`src/rtl/instruction_issue_pkg.sv`:
```
// Shared types for the ID->IX boundary: decode bundle in, dispatch bundle out.
package instruction_issue_pkg;
  localparam int DATA_W    = 32;
  localparam int REG_WIDTH = 5;
  localparam int NUM_REGS  = 32;
  localparam int NUM_PIPES = 4;

  localparam int EXE_PIPE_ID_ALU = 0;
  localparam int EXE_PIPE_ID_MUL = 1;
  localparam int EXE_PIPE_ID_DIV = 2;
  localparam int EXE_PIPE_ID_LSU = 3;

  // one bit per execution pipe, indexed by EXE_PIPE_ID_*
  typedef logic [NUM_PIPES-1:0] exe_pipe_e;

  typedef struct packed {
    logic       register_write;
    logic       branch;
    logic       jal;
    logic       jalr;
    logic [2:0] branch_op;
    logic [1:0] result_src;
    logic       mem_store;
    logic       mem_load;
    logic       icache_invalidate;
    logic [3:0] alu_control;
    logic [1:0] mul_control;
    logic [1:0] div_control;
    logic [2:0] lsu_control;
    logic       alu_src;
  } ctrl_t;

  typedef struct packed {
    logic [REG_WIDTH-1:0] a1;
    logic [REG_WIDTH-1:0] a2;
    logic [REG_WIDTH-1:0] rd;
    logic [DATA_W-1:0]    imm_ext;
    logic [DATA_W-1:0]    pc;
    logic [DATA_W-1:0]    pc_inc;
    ctrl_t                ctrl;
    exe_pipe_e            exe_pipe;
  } id_ix_inf_t;

  // control fields trail in ctrl_t order so a ctrl_t can be concatenated in
  typedef struct packed {
    logic [DATA_W-1:0]    rs1_data;
    logic [DATA_W-1:0]    rs2_data;
    logic [REG_WIDTH-1:0] rd;
    logic [DATA_W-1:0]    imm_ext;
    logic [DATA_W-1:0]    pc;
    logic [DATA_W-1:0]    pc_inc;
    logic                 register_write;
    logic                 branch;
    logic                 jal;
    logic                 jalr;
    logic [2:0]           branch_op;
    logic [1:0]           result_src;
    logic                 mem_store;
    logic                 mem_load;
    logic                 icache_invalidate;
    logic [3:0]           alu_control;
    logic [1:0]           mul_control;
    logic [1:0]           div_control;
    logic [2:0]           lsu_control;
    logic                 alu_src;
  } ix_ex_inf_t;
endpackage

```
`src/rtl/instruction_issue_register_file.sv`:
```
// 32-entry integer register file: two async reads, one sync write, x0 reads 0.
module instruction_issue_register_file
  import instruction_issue_pkg::*;
#(
  parameter int XLEN = 32
) (
  input  logic                 clk,
  input  logic [REG_WIDTH-1:0] ra1,
  input  logic [REG_WIDTH-1:0] ra2,
  output logic [XLEN-1:0]      rd1,
  output logic [XLEN-1:0]      rd2,
  input  logic                 we,
  input  logic [REG_WIDTH-1:0] wa,
  input  logic [XLEN-1:0]      wd
);
  logic [XLEN-1:0] mem [NUM_REGS];

  always_ff @(posedge clk) begin
    if (we && wa != '0) mem[wa] <= wd;
  end

  assign rd1 = (ra1 == '0) ? '0 : mem[ra1];
  assign rd2 = (ra2 == '0) ? '0 : mem[ra2];
endmodule

```
`src/rtl/instruction_issue.sv`:
```
// Issue stage: scoreboard hazard check, operand read with writeback bypass,
// one-hot dispatch to a single execution pipe per cycle.
module instruction_issue
  import instruction_issue_pkg::*;
#(
  parameter int XLEN      = DATA_W,
  parameter bit WB_BYPASS = 1'b1
) (
  input  logic                 clk,
  input  logic                 rst,
  input  logic                 wb_do_branch,
  input  logic                 id_valid,
  input  id_ix_inf_t           id_ix_inf,
  output logic                 ix_stall,
  input  exe_pipe_e            exe_ready,
  input  logic                 wb_valid,
  input  logic                 wb_write,
  input  logic [REG_WIDTH-1:0] wb_rd,
  input  logic [XLEN-1:0]      wb_result,
  output exe_pipe_e            ix_valid,
  output ix_ex_inf_t           ix_ex_inf
);
  logic [NUM_REGS-1:0] pend, pend_n, wb_hit, eff;
  logic [XLEN-1:0]     rf1, rf2, rs1, rs2;
  logic                raw, waw, strct, live, fire, rf_we;

  assign rf_we = wb_valid & wb_write;

  instruction_issue_register_file #(.XLEN(XLEN)) u_rf (
    .clk (clk),
    .ra1 (id_ix_inf.a1),
    .ra2 (id_ix_inf.a2),
    .rd1 (rf1),
    .rd2 (rf2),
    .we  (rf_we),
    .wa  (wb_rd),
    .wd  (wb_result)
  );

  // a completing writeback releases its entry in the same cycle when bypassing
  always_comb begin
    wb_hit = '0;
    if (WB_BYPASS && wb_valid) wb_hit[wb_rd] = 1'b1;
  end
  assign eff = pend & ~wb_hit;

  assign raw   = eff[id_ix_inf.a1] | eff[id_ix_inf.a2];
  assign waw   = id_ix_inf.ctrl.register_write & eff[id_ix_inf.rd];
  assign strct = ~|(id_ix_inf.exe_pipe & exe_ready);
  assign live  = id_valid & ~wb_do_branch & (|id_ix_inf.exe_pipe);

  assign ix_stall = live & (raw | waw | strct);
  assign fire     = live & ~(raw | waw | strct);

  // x0 writebacks never reach the file, so they must not be forwarded either
  always_comb begin
    rs1 = rf1;
    rs2 = rf2;
    if (WB_BYPASS && rf_we && wb_rd != '0) begin
      if (wb_rd == id_ix_inf.a1) rs1 = wb_result;
      if (wb_rd == id_ix_inf.a2) rs2 = wb_result;
    end
  end

  // clear before set: a newer writer of the same rd keeps the bit
  always_comb begin
    pend_n = pend;
    if (wb_valid) pend_n[wb_rd] = 1'b0;
    if (fire && id_ix_inf.ctrl.register_write) pend_n[id_ix_inf.rd] = 1'b1;
    pend_n[0] = 1'b0;
  end

  always_ff @(posedge clk) begin
    if (rst) begin
      pend      <= '0;
      ix_valid  <= '0;
      ix_ex_inf <= '0;
    end else begin
      pend     <= pend_n;
      ix_valid <= fire ? id_ix_inf.exe_pipe : '0;
      if (fire)
        ix_ex_inf <= {rs1, rs2, id_ix_inf.rd, id_ix_inf.imm_ext, id_ix_inf.pc,
                      id_ix_inf.pc_inc, id_ix_inf.ctrl};
    end
  end
endmodule
```
`config.mk`:
```
export PLATFORM = ihp-sg13g2
export DESIGN_NAME = instruction_issue
export DESIGN_NICKNAME = d
export VERILOG_FILES = /design/src/rtl/instruction_issue_pkg.sv /design/src/rtl/instruction_issue_register_file.sv /design/src/rtl/instruction_issue.sv
export SDC_FILE = /design/constraint.sdc
export NUM_CORES = 2
export LEC_CHECK = 0
export ABC_CLOCK_PERIOD_IN_PS = 2000
export BUFFER_PORTS_ARGS = -buffer_cell sg13g2_buf_4
export CORE_UTILIZATION = 55
export CTS_BUF_LIST = sg13g2_buf_16
export CTS_CLUSTER_SIZE = 7
export DETAILED_ROUTE_END_ITERATION = 8
export GPL_TIMING_DRIVEN = 0
export PLACE_DENSITY = 0.78
export SKIP_LAST_GASP = 1
export SLEW_MARGIN = 30
export SYNTH_ARGS = -nofsm -noshare
export SYNTH_HDL_FRONTEND = slang
export SYNTH_SLANG_ARGS = --single-unit
```
`constraint.sdc`:
```
create_clock -name clk -period 2 [get_ports clk]
set_input_delay 0.1 -clock clk [delete_from_list [all_inputs] [get_ports clk]]
set_output_delay 0.1 -clock clk [all_outputs]
set_load 0.005 [all_outputs]
```
==> metrics.md <==
| Metric | Value |
|---|---|
| Max VDD drop | `13.36 mV` |
| Most frequent CP cell | `sg13g2_buf_1` |
| Cells after Synth | `4749` |
| Die extent in x | `501.4 um` |
| Sum of overflow across all layers after global routing | `0` |
| Data arrival at the endpoint of the critical path | `2650 ps` |
| Number of top-level pins | `380` |
| Minimum clock period | `2342 ps` |
| Clock insertion delay at the later pin of the skew report | `430 ps` |
| Maximum clock path buffer count | `4` |
| Logic depth of the worst register-to-register path | `15` |
| Number of global-route vias before repair | `50940` |
| Setup Skew | `13.71 ps` |
| Number of buffer and inverter stages on the critical path | `6` |
| Sum of negative setup slack | `-62120 ps` |
| Area of the placeable core | `216700 sq um` |
| Count of unresolved DRC violations after routing | `0` |
| Filler cell count | `8217` |
| Outcome | `complete, but fails checks` |
| Biggest fanout along the worst timing path | `8` |
| Standard cell with the maximum stage delay on the critical path | `sg13g2_a22oi_1` |
| Number of warnings reported in the yosys synthesis log | `2` |
| Violated checks | `max-fanout violations, negative setup slack` |
| Worst setup path endpoint | `ix_ex_inf[176]` |
| Data required time of the worst path | `2300 ps` |
| Starting utilization of the core area | `0.5522` |
| Total number of cells along the worst setup path | `11` |
| Sinks on the clock net | `1216` |
| Placed insts | `6752` |
| Yosys cell types | `35` |
| Synthesized area divided by synthesized cell count | `25.20 sq um` |
| Worst setup slack after placement | `-2109 ps` |
| Routed vias | `53550` |
| Count of input and output buffers | `327` |
| Fraction of the yosys area taken by sequential cells | `0.4978` |
| Layout net count | `7405` |
| Area added between synthesis and finish | `29.50%` |
| Number of max-fanout violations in the final report | `1` |
| Final hold vios | `0` |
| 1st-pass router iterations | `5` |
| First-pass GRT wire length | `520300 um` |
| Wire length on Metal3 | `173500 um` |
| #FFs+latches synth | `1216` |
| Capture point of the worst reg-to-reg path | `ix_ex_inf[175]` |
| Number of standard cells in the layout, taps in and fillers out | `7233` |
| Half-perimeter wire length of the detailed placement result | `297700 um` |
| Sequence of cells on the critical path | `buf_1 -> buf_1 -> buf_1 -> buf_1 -> buf_2 -> buf_2 -> mux4_1 -> mux2_1 -> a22oi_1 -> and3_1 -> nor3_1` |
| Number of DRC markers after the initial detailed-route iteration | `5972` |
| Number of buffers created by CTS | `223` |
| DIE HEIGHT | `501.4 um` |
| Max frequency | `427.0 MHz` |
| Worst R2R Setup Slack | `-230 ps` |
| PnR worst setup slack | `-342.1 ps` |
| Pin count of the biggest net entering global routing | `17` |
| Capturing element type of the critical path | `register` |
| Max-Slew Margin vs Limit | `0.7424` |
| Power density over cell area | `470.3 nW/um^2` |
| Final design utilization | `0.7151` |
| Family of cells with the greatest summed delay on the critical path | `buffers and inverters` |
| Initial antenna violation count | `1` |
| Avg WL per Cell | `54.91 um` |
| Share of the cycle needed by the critical path after routing | `1.171` |
| WL Metal4 | `45510 um` |
| H-tree levels | `5` |
| Maximum capacitance violations | `0` |
| Worst hold path class | `input port to register` |
| Metal2 Routed Length | `170900 um` |
| Critical path launch point type | `input port` |
| Count of inserted tapcells | `0` |
| Combined area of all synthesized cells | `119700 sq um` |
| Global-route usage over all layers | `0.1944` |
| Total count of max-transition violations in the final report | `0` |
| Kind of critical path | `input port to register` |
| Final antenna-violating net count | `0` |
| FP Rows | `123` |
| Full die area | `251400 sq um` |
| Longest individual stage delay on the worst path | `480 ps` |
| Worst reg2reg startpoint | `pend[13]` |
| Root buffer selected by CTS | `sg13g2_buf_16` |
| Wire length after detailed routing | `397200 um` |
| Final weighted congestion of routability-driven global placement | `0.5647` |
| Worst slew pin tran | `645.8 ps` |
| Reported leakage power | `5313 nW` |
| Setup repair after global routing missed its margin | `yes` |
| Clk pin slew, worst setup/hold paths | `30 ps` |
| Average via count per standard cell | `7.404` |
| CTS tree | `done` |
| Share of post-route cells with drive strength above 1 | `0.1540` |
| Number of endpoints failing setup at the final stage | `437` |
| Critical hold path startpoint | `id_ix_inf[127]` |
| Worst Setup SP | `id_ix_inf[136]` |
==> tightest hold or removal path, cell delays in order <==
cell             delay (ps)
sg13g2_buf_2            100
sg13g2_nand2b_1         110
sg13g2_nor3_1            70
sg13g2_nand3_1           80
sg13g2_o21ai_1           50
==> state kept, by name, summed over array words and instances (netlist names) <==
name	count
ix_ex_inf	189
ix_valid	4
pend	31
u_rf.mem	992
==> final cells by class <==
type	instances	area [sq um]	share of cell area
clock inverters	1	7.258	0.00004683
multi-input cells	2866	54410	0.3511
diodes	1	5.443	0.00003512
flip-flops and latches	1216	59590	0.3845
plain buffers	592	5810	0.03749
inverters	54	295.7	0.001908
tie cells	1216	8825	0.05695
clock buffers	237	10750	0.06937
repair buffers	1050	15280	0.09857
==> worst min-delay path by stage <==
stage | slack [ps] | cells after the start | end
after global routing | 30 | 5 | pend[6]
final | 110 | 5 | pend[6]
after CTS | 4 | 5 | pend[23]
after floorplan | 190 | 2 | ix_valid[0]
after detailed placement | 270 | 3 | ix_valid[2]
after global placement | 270 | 3 | ix_valid[1]
==> where the power goes <==
part | switching [mW] | internal [mW]
clock network | 8.43 | 17.2
registers | 1.49 | 36.7
logic | 3.95 | 5.15
total | 13.9 | 59.0
==> cells by family (layout without fill, tap and decap cells) <==
| kind of cell | Yosys count | in the layout | synth area share |
|---|---|---|---|
| other cells | 1 | 1217 | 0.00006065 |
| buf+inv | 666 | 1934 | 0.05017 |
| flops | 1216 | 1216 | 0.4978 |
| mux | 1790 | 1790 | 0.3638 |
| xor+xnor | 10 | 10 | 0.001213 |
| simple gates | 759 | 759 | 0.05997 |
| compound gates | 307 | 307 | 0.02693 |
==> placed cells by master (no fill, tap or decap), types with 100 or more instances in the layout <==
cell / synthesis / layout
sg13g2_a22oi_1: 127 / 127
sg13g2_buf_1: 455 / 697
sg13g2_buf_8: 18 / 100
sg13g2_buf_16: 16 / 305
sg13g2_nor2b_1: 268 / 267
sg13g2_dfrbpq_1: 1216 / 1206
sg13g2_dlygate4sd3_1: 0 / 166
sg13g2_mux4_1: 554 / 554
sg13g2_buf_4: 26 / 428
sg13g2_mux2_1: 1236 / 1236
sg13g2_tiehi: 1 / 1216
sg13g2_buf_2: 97 / 183
==> synthesized netlist by cell type <==
master | instances | area, sq um
sg13g2_nand2_1 | 46 | 333.8
sg13g2_and3_1 | 64 | 812.9
sg13g2_nor2b_1 | 268 | 2431
sg13g2_nor3_1 | 91 | 825.6
sg13g2_buf_1 | 455 | 3302
sg13g2_buf_4 | 26 | 377.4
sg13g2_mux4_1 | 554 | 21110
sg13g2_nor4_1 | 10 | 108.9
sg13g2_tiehi | 1 | 7.258
sg13g2_xor2_1 | 4 | 58.06
sg13g2_o21ai_1 | 43 | 390.1
sg13g2_nand4_1 | 51 | 555.2
sg13g2_xnor2_1 | 6 | 87.09
sg13g2_buf_2 | 97 | 880.0
sg13g2_nand3_1 | 84 | 762.0
sg13g2_or3_1 | 3 | 38.10
sg13g2_a221oi_1 | 30 | 435.5
sg13g2_nor4_2 | 1 | 21.77
sg13g2_and4_1 | 1 | 14.52
sg13g2_a21oi_1 | 94 | 852.8
sg13g2_a22oi_1 | 127 | 1378
sg13g2_or2_1 | 16 | 145.2
sg13g2_a21oi_2 | 1 | 14.52
sg13g2_a21o_1 | 12 | 152.4
sg13g2_buf_8 | 18 | 424.6
sg13g2_mux2_1 | 1236 | 22430
sg13g2_inv_1 | 54 | 293.9
sg13g2_nor2b_2 | 4 | 50.80
sg13g2_nand3b_1 | 21 | 266.7
sg13g2_nor2_1 | 50 | 362.9
sg13g2_and2_1 | 19 | 172.4
sg13g2_nand2b_1 | 29 | 263.1
sg13g2_buf_16 | 16 | 725.8
sg13g2_dfrbpq_1 | 1216 | 59570
sg13g2_and2_2 | 1 | 10.89
==> stage by stage <==
step                hold slack [ps]  area (sq um)  total power, mW
floorplan                     187.6        128500            43.17
finish                        113.7        155000            72.89
detailed placement            265.5        136600            46.10
CTS                           4.046        153400            71.77
global route                  33.84        155000            73.91
global placement              265.2        133200            45.51
==> layer usage <==
metal | part of all wire | GRT usage | vias to the layer above
Metal4 | 0.11 | 0.03871 | 332
Metal2 | 0.43 | 0.4276 | 26010
Metal1 | - | - | 23180
Metal3 | 0.44 | 0.3125 | 4037
Metal5 | 0.018 | 0.01036 | -
==> timing repair <==
item | CTS | global route
hold buffers | 166 | 0
endpoints found under the setup margin | 236 | 254
resized for setup | 571 | 192
hold endpoints to repair | 255 | 0
pin swaps | 33 | 47
setup buffers | 48 | 61
Power figures use the tool's default switching activity.
